==> src/rtl/data_mem_resp_pkg.sv <==
// Shared types and constants for the latency-modelled data memory responder.
package data_mem_resp_pkg;

  localparam int unsigned LATENCY_DEF = 2;
  localparam int unsigned ADDR_W_DEF  = 8;
  localparam int unsigned DATA_W      = 16;
  localparam int unsigned BUS_AW      = 16;
  localparam int unsigned CNT_W       = 4;

  typedef enum logic [1:0] {
    S_IDLE = 2'd0,
    S_WAIT = 2'd1,
    S_DONE = 2'd2
  } state_e;

  // Exactly one direction and a half-word aligned address.
  function automatic logic req_legal(input logic rd, input logic wr, input logic a0);
    return (rd ^ wr) & ~a0;
  endfunction

endpackage

==> src/rtl/data_mem_resp_if.sv <==
// Request/response bus between an initiator and the data memory responder.
interface data_mem_resp_if;
  import data_mem_resp_pkg::*;

  logic [BUS_AW-1:0] addr;
  logic [DATA_W-1:0] data_in;
  logic              rd;
  logic              wr;
  logic [DATA_W-1:0] data_out;
  logic              stall;
  logic              done;
  logic              err;

  modport master (output addr, data_in, rd, wr, input  data_out, stall, done, err);
  modport slave  (input  addr, data_in, rd, wr, output data_out, stall, done, err);

endinterface

==> src/rtl/data_mem_resp_array.sv <==
// Single-port word storage: synchronous write, asynchronous read, never reset.
module data_mem_resp_array
  import data_mem_resp_pkg::*;
#(
  parameter int unsigned ADDR_W = ADDR_W_DEF
) (
  input  logic              clk,
  input  logic              we_i,
  input  logic [ADDR_W-1:0] addr_i,
  input  logic [DATA_W-1:0] wdata_i,
  output logic [DATA_W-1:0] rdata_o
);

  localparam int unsigned DEPTH = 1 << ADDR_W;

  logic [DATA_W-1:0] mem_q [DEPTH];

  always_ff @(posedge clk) begin
    if (we_i) begin
      mem_q[addr_i] <= wdata_i;
    end
  end

  assign rdata_o = mem_q[addr_i];

endmodule

==> src/rtl/data_mem_resp.sv <==
// Memory responder: accepts one aligned rd/wr in IDLE, stalls LATENCY cycles,
// then pulses done; malformed requests produce a one-cycle err pulse.
module data_mem_resp
  import data_mem_resp_pkg::*;
#(
  parameter int unsigned LATENCY = LATENCY_DEF,
  parameter int unsigned ADDR_W  = ADDR_W_DEF
) (
  input  logic           clk,
  input  logic           rst,
  data_mem_resp_if.slave bus
);

  state_e            state_q;
  logic [CNT_W-1:0]  cnt_q;
  logic [ADDR_W-1:0] widx_q;
  logic [ADDR_W-1:0] widx_d;
  logic [DATA_W-1:0] wdata_q;
  logic [DATA_W-1:0] dout_q;
  logic [DATA_W-1:0] rdata;
  logic              is_wr_q;
  logic              stall_q;
  logic              done_q;
  logic              err_q;
  logic              mem_we;

  assign widx_d = bus.addr[ADDR_W:1];

  // Commit at the end of DONE unless that same edge is a reset.
  assign mem_we = (state_q == S_DONE) && is_wr_q && rst;

  data_mem_resp_array #(.ADDR_W(ADDR_W)) u_array (
    .clk     (clk),
    .we_i    (mem_we),
    .addr_i  (widx_q),
    .wdata_i (wdata_q),
    .rdata_o (rdata)
  );

  always_ff @(posedge clk) begin
    if (!rst) begin
      state_q <= S_IDLE;
      cnt_q   <= '0;
      widx_q  <= '0;
      wdata_q <= '0;
      is_wr_q <= 1'b0;
      dout_q  <= '0;
      stall_q <= 1'b0;
      done_q  <= 1'b0;
      err_q   <= 1'b0;
    end else begin
      stall_q <= 1'b0;
      done_q  <= 1'b0;
      err_q   <= 1'b0;
      case (state_q)
        S_IDLE: begin
          if (bus.rd || bus.wr) begin
            if (req_legal(bus.rd, bus.wr, bus.addr[0])) begin
              widx_q  <= widx_d;
              wdata_q <= bus.data_in;
              is_wr_q <= bus.wr;
              cnt_q   <= CNT_W'(LATENCY - 1);
              stall_q <= 1'b1;
              state_q <= S_WAIT;
            end else begin
              err_q <= 1'b1;
            end
          end
        end
        S_WAIT: begin
          if (cnt_q == '0) begin
            done_q  <= 1'b1;
            state_q <= S_DONE;
            if (!is_wr_q) begin
              dout_q <= rdata;
            end
          end else begin
            cnt_q   <= cnt_q - CNT_W'(1);
            stall_q <= 1'b1;
          end
        end
        S_DONE:  state_q <= S_IDLE;
        default: state_q <= S_IDLE;
      endcase
    end
  end

  assign bus.data_out = dout_q;
  assign bus.stall    = stall_q;
  assign bus.done     = done_q;
  assign bus.err      = err_q;

endmodule

==> src/flat_wrapper.sv <==
// flat-port wrapper written by rule: the top's interface ports become plain ports
module data_mem_resp_flat import data_mem_resp_pkg::*;
#(
  parameter int unsigned LATENCY = LATENCY_DEF,
  parameter int unsigned ADDR_W  = ADDR_W_DEF
)
  (clk, rst, bus_addr, bus_data_in, bus_rd, bus_wr, bus_data_out, bus_stall, bus_done, bus_err);
  data_mem_resp_if bus_i ();
  input  logic clk;
  input  logic rst;
  input wire logic [$bits(bus_i.addr)-1:0] bus_addr;
  input wire logic [$bits(bus_i.data_in)-1:0] bus_data_in;
  input wire logic [$bits(bus_i.rd)-1:0] bus_rd;
  input wire logic [$bits(bus_i.wr)-1:0] bus_wr;
  output wire logic [$bits(bus_i.data_out)-1:0] bus_data_out;
  output wire logic [$bits(bus_i.stall)-1:0] bus_stall;
  output wire logic [$bits(bus_i.done)-1:0] bus_done;
  output wire logic [$bits(bus_i.err)-1:0] bus_err;
  assign bus_i.addr = bus_addr;
  assign bus_i.data_in = bus_data_in;
  assign bus_i.rd = bus_rd;
  assign bus_i.wr = bus_wr;
  assign bus_data_out = bus_i.data_out;
  assign bus_stall = bus_i.stall;
  assign bus_done = bus_i.done;
  assign bus_err = bus_i.err;
  data_mem_resp #(.LATENCY(LATENCY), .ADDR_W(ADDR_W)) u_core (.clk(clk), .rst(rst), .bus(bus_i));
endmodule
==> config.mk <==
export PLATFORM = ihp-sg13g2
export DESIGN_NAME = data_mem_resp_flat
export DESIGN_NICKNAME = d
export VERILOG_FILES = /design/src/rtl/data_mem_resp_pkg.sv /design/src/rtl/data_mem_resp_if.sv /design/src/rtl/data_mem_resp_array.sv /design/src/rtl/data_mem_resp.sv /design/src/flat_wrapper.sv
export SDC_FILE = /design/constraint.sdc
export NUM_CORES = 2
export LEC_CHECK = 0
export BUFFER_PORTS_ARGS = -buffer_cell sg13g2_buf_2
export CORE_ASPECT_RATIO = 1.75
export CORE_UTILIZATION = 34
export CTS_CLUSTER_SIZE = 6
export DETAILED_ROUTE_END_ITERATION = 10
export GPL_TIMING_DRIVEN = 1
export MAX_ROUTING_LAYER = Metal4
export SLEW_MARGIN = 20
export SYNTH_ARGS = -nofsm -noshare
export SYNTH_HDL_FRONTEND = slang
export SYNTH_HIERARCHICAL = 1
export SYNTH_SLANG_ARGS = --single-unit
==> constraint.sdc <==
create_clock -name clk -period 5 [get_ports clk]
set_input_delay 1 -clock clk [delete_from_list [all_inputs] [get_ports clk]]
set_output_delay 1 -clock clk [all_outputs]
set_load 0.02 [all_outputs]
**Word level (Yosys, flattened, before mapping)**

Memories as Yosys holds them, arrays and structs flattened. A register that Yosys moved wholly into a read port is not among the register bits.
Cells that the tools add are included.

- Register bits: 34
- Latch bits: 0
- Memory bits (writable): 4,096
- Bits in read-only memories: 0
- Input port bits: 36
- Output and inout port bits: 19
- Word-level logic and storage cells: 49
- Memories: 1

Memories:

| memory | words | bits a word | read ports | clocked after Yosys merged registers in | wr ports | line | RTL |
|---|---|---|---|---|---|---|---|
| u_core.u_array.mem_q | 256 | 16 | 1 | 1 | 1 | data_mem_resp_array.sv:16 | `logic [DATA_W-1:0] mem_q [DEPTH];` |

- $add $sub $neg: 1
- $mul: 0
- Div/mod/pow operators: 0
- $lt $le $gt $ge: 0
- Equality and inequality tests: 6
- Shifts and indexed selects: 0
- Mux-type cells: 16
- Bitwise logic cells: 4
- Reduce and logical (&&, ||, !) cells: 13

Operators with widths:

| cell | count |
|---|---|
| 4-bit 2-to-1 mux | 3 |
| 3-bit AND reduction | 4 |
| 4-bit one-hot mux with 2 select lines | 1 |
| 1-bit 2-to-1 mux | 7 |
| 2-bit 2-to-1 mux | 3 |
| 2-bit by 1-bit != test with 1-bit output (second input constant) | 3 |
| 4-bit zero test | 1 |
| 2-bit one-hot mux with 2 select lines | 1 |
| 4-bit AND reduction | 1 |
| 4-bit by 1-bit subtractor with 4-bit output (second input constant) | 1 |
| 2-bit by 1-bit == test with 1-bit output (second input constant) | 1 |
| 2-bit == test (second input constant) | 1 |
| 1-bit logical AND | 2 |
| 2-bit zero test | 1 |
| 2-bit != test (second input constant) | 1 |
| 1-bit inverter | 2 |
| 1-bit one-hot mux with 2 select lines | 1 |
| 2-bit AND reduction | 1 |
| 2-bit nonzero test | 1 |
| 1-bit bitwise AND | 1 |
| 1-bit zero test | 1 |
| 1-bit logical OR | 1 |
| 1-bit bitwise XOR | 1 |

**Depth between registers and ports, before layout**

- Word-level depth: 5
- Mapped depth: 15
- Depth with buffers taken out: 9

**Cells and area by module**

Netlist, hierarchy kept.

By module, submodules not included:

| module | times used | cells an instance | area each (um2) |
|---|---|---|---|
| data_mem_resp_array | 1 | 11,859 | 353,115.4 |
| data_mem_resp | 1 | 232 | 4,283.8 |

**Worst setup path before layout**

No wires, ideal clock.

- Path kind: input to register
- From: in rst
- To: mem u_core.u_array.mem_q[173][10]
- Arrival: 2,431 ps
- Slack: 2,447 ps
- Stages: 15
- Path buffers: 7
- Cells stage by stage: buf_1 > buf_1 > inv_1 > nor3_1 > inv_1 > nor2_2 > and2_1 > buf_2 > nand2_1 > buf_4 > buf_8 > nor2_1 > buf_8 > buf_8 > mux2_1

- Word-level cells in the longest chain between the ends: 3

RTL lines:

| item | line | RTL |
|---|---|---|
| start, declared | flat_wrapper.sv:10 | `input logic rst;` |
| 1-bit logical AND | data_mem_resp.sv:30 | `assign mem_we = (state_q == S_DONE) && is_wr_q && rst;` |
| via u_core.mem_we | data_mem_resp.sv:25 | `logic mem_we;` |
| 1-bit 2-to-1 mux | data_mem_resp_array.sv:19 | `if (we_i) begin` |
| 1-bit 2-to-1 mux (implied by the code) | data_mem_resp_array.sv:20 | `mem_q[addr_i] <= wdata_i;` |
| end, declared | data_mem_resp_array.sv:16 |  |

The timed path passes the listed nets, and every way through them passes these cells.

==> metrics.log <==
[metrics] reported leakage power: 42.2 uW
[metrics] simple logic cell fraction of the synthesized area: 0.0203
[metrics] total negative slack for setup checks: 0 ns
[metrics] top library cells by usage in the layout, fill and taps aside: mux2_1 (4,148), dfrbpq_1 (4,146), tiehi (4,146), buf_1 (1,688), mux4_1 (1,160)
[metrics] commonest non-fill, non-tap cell in the layout: mux2_1
[metrics] Synth Instances: 12,100
[metrics] share of synthesized area occupied by flip-flops and latches: 0.568
[metrics] number of synthesis warnings: 5
[metrics] count of cell types in the netlist: 39
[metrics] Floorplan Core Area: 1,050,000 sq um
[metrics] count of instances resized after the clock tree is built: 0
[metrics] global-route wire length before repair: 1,140,000 microns
[metrics] routed length on Metal3: 321,000 microns
[metrics] largest driver fanout on the critical path: 8
[metrics] half-perimeter wire length after detailed placement: 634,000 microns
[metrics] fraction of layout instances using a drive strength above 1: 0.0771
[metrics] via count: 115,000
[metrics] router iterations before antenna repair: 5
[metrics] cell-by-cell trace of the critical path: buf_8 -> buf_8 -> buf_1 -> buf_1 -> buf_1 -> buf_2 -> buf_1 -> mux4_1 -> o21ai_1 -> a221oi_1 -> a221oi_1 -> nand4_1 -> and2_1 -> mux2_2
[metrics] Avg Synthesized Cell Area: 29.6 sq um
[metrics] largest net degree at the start of global routing: 17
[metrics] vias in the first global route: 121,000
[metrics] gp weighted congestion: 0.650
[metrics] root buffer selected by CTS: buf_16
[metrics] clock-pin transition on the worst setup and hold timing paths: 0.02 ns
[metrics] buffer depth of the longest clock path: 5
[metrics] number of DRC violations after detailed routing: 0
[metrics] post-synthesis instance area: 357,000 sq um
[metrics] Critical Path RT: 5.48 ns
[metrics] count of pins over their slew limit: 0
[metrics] clock tree from TritonCTS: built
[metrics] Clock Latency Late Sink: 0.61 ns
[metrics] max_slew headroom: 0.571
[metrics] share of the clock period used by the worst path after layout: 0.827
[metrics] CP most frequent cell: buf_1
[metrics] mux cell area share after synthesis: 0.335
[metrics] status: finished, violations left
[metrics] largest family of logic cells by synthesized area: multiplexers
[metrics] max-fanout violation count: 6
[metrics] number of I/O port buffers: 47
[metrics] Synth Register Bits: 4,146
[metrics] number of top-level pins: 55
[metrics] Iter 0 DRT Violations: 7,590
[metrics] number of violations of the max-capacitance limit: 0
[metrics] min cycle time layout: 4.13 ns
[metrics] die span in y: 1390 microns
[metrics] kind of critical path: flip-flop to flip-flop
[metrics] setup repair after global routing missed its margin: false
[metrics] Critical Path Sink Type: flip-flop
[metrics] Peak supply drop: 0.00601 V
[metrics] ratio of total power to cell area: 207 nW/um^2
[metrics] final hold violations: 0
[metrics] post-synthesis compound-gate area fraction: 0.0105
[metrics] upper clock frequency limit: 0.242 GHz
[metrics] level count of the clock H-tree: 7
[metrics] number of antenna violations at the first check in global routing: 39
[metrics] GRT Util Overall: 0.126
[metrics] Final setup violation count: 0
[metrics] final worst clock skew: 0.0448 ns
[metrics] starting density of the core: 0.341
[metrics] Layout area overhead: 17.9%
[metrics] violated checks: max-fanout violations
[metrics] number of hold buffers added after CTS: 0
[metrics] post-route antenna net violation count: 0
[metrics] highest-delay cell along the critical path: dfrbpq_1
[metrics] data arrival time of the critical path: 4.62 ns
[metrics] width of the die: 810 microns
[metrics] die area: 1,130,000 sq um
[metrics] highest layer used for signal routing: Metal4
[metrics] row cnt: 358
[metrics] Tapcells: 0
[metrics] drt wl/cell: 46.8 microns
[metrics] class of the tightest hold or removal check: flip-flop to flip-flop
[metrics] type of origin of the critical path: flip-flop
[metrics] CP max stage delay: 0.46 ns
[metrics] Metal2 Wirelength: 468,000 microns
[metrics] per-cell via count in the routed design: 6.53
[metrics] # nets final: 17,600
[metrics] post-route total power: 87,400 uW
[metrics] sum of overflow across all layers after global routing: 0
[metrics] Final Routed Wirelength: 827,000 microns
[metrics] Least-Margin Pin Slew: 1.08 ns
[metrics] number of setup buffers added after CTS: 0
[metrics] Inserted Clock Buffers: 888
[metrics] count of clock tree sinks: 4,146
[metrics] wire length on Metal4: 38,300 microns
[metrics] post-synthesis share of cell area spent on xor and xnor gates: 0.0000406
[metrics] layout filler cell count: 59,700
==> through the flow <==
stage	hold slack, ns	setup WS, ns	instances	utilization	instance area [sq um]
detailed placement	0.300	0.832	16700	0.361	379000
global placement	0.280	0.914	16700	0.361	379000
global route	0.235	0.672	17600	0.402	421000
finish	0.309	0.865	17700	0.402	421000
floorplan	0.267	2.45	16200	-	387000
CTS	0.226	0.894	17600	0.402	421000
==> critical path, delay by kind of cell, from the launching register on <==
kind,cells,cell delay [ns]
flip-flops,1,0.46
multiplexers,2,0.37
buffers and inverters,7,1.99
AO/OA/AOI/OAI,3,0.78
AND/OR/NAND/NOR,2,0.40
==> sequential cells by signal, summed over array words and instances (netlist names) <==
name / count
u_core/widx_q: 8
u_core/is_wr_q: 1
u_core/bus.data_out: 16
u_core/bus.done: 1
u_core/cnt_q: 4
u_core/u_array/mem_q: 4096
u_core/bus.err: 1
u_core/bus.stall: 1
u_core/wdata_q: 16
u_core/state_q: 2
==> cell families (layout without fill, tap and decap cells) <==
group,after synthesis,in the layout
AOI/OAI and AO/OA,368,368
xor gates and xnor gates,1,1
buffers and inverters,1477,2886
DFF,4146,4146
muxes,5314,5314
other,2,4165
and+or+nand+nor,783,783
==> layer usage <==
layer,GRT usage,vias to the layer above
Metal5,-,-
Metal4,0.00550,0
Metal2,0.243,56200
Metal3,0.129,2746
Metal1,-,56400
==> synth_stat cells, drive strengths merged <==
master / count / area [sq um]
mux2: 4154 / 75400
dfrbpq: 4146 / 203000
buf: 1470 / 23600
mux4: 1160 / 44200
nor2: 265 / 2420
a22oi: 178 / 1930
nand2: 142 / 1060
o21ai: 103 / 934
nand2b: 82 / 749
a21oi: 70 / 635
and2: 61 / 553
nand4: 54 / 588
nor3: 49 / 466
nor2b: 39 / 361
nand3: 32 / 290
nor4: 31 / 479
or2: 18 / 163
a221oi: 12 / 174
inv: 7 / 43.5
a21o: 5 / 63.5
and4: 3 / 43.5
or3: 3 / 38.1
nand3b: 2 / 25.4
tiehi: 2 / 14.5
and3: 1 / 12.7
or4: 1 / 14.5
xor2: 1 / 14.5
==> report_power, final <==
group / internal, uW / total, uW / switching (uW)
sequential: 45000 / 45000 / 45.1
clock: 27200 / 39200 / 11900
combinational: 1440 / 3180 / 1730
total: 73700 / 87400 / 13700
==> area by class of cell <==
class	count	area, sq um	area share
tie	4146	30100	0.0714
sequential	4146	203000	0.482
inverter	7	43.5	0.000103
antenna	19	103	0.000245
timing repair buffer	1940	14900	0.0354
clock buffer	939	42600	0.101
multi-input combinational	6466	131000	0.310
==> path summary, 6_finish.rpt <==
| kind | start | cells past startpoint | endpoint | slack [ns] |
|---|---|---|---|---|
| max | u_core/widx_q[0] | 14 | u_core/bus.data_out[5] | 0.87 |
| max reg2reg | u_core/widx_q[0] | 14 | u_core/bus.data_out[5] | 0.87 |
| min reg2reg | u_core/cnt_q[3] | 2 | u_core/cnt_q[3] | 0.31 |
| min | u_core/cnt_q[3] | 2 | u_core/cnt_q[3] | 0.31 |
Power figures use the tool's default switching activity.
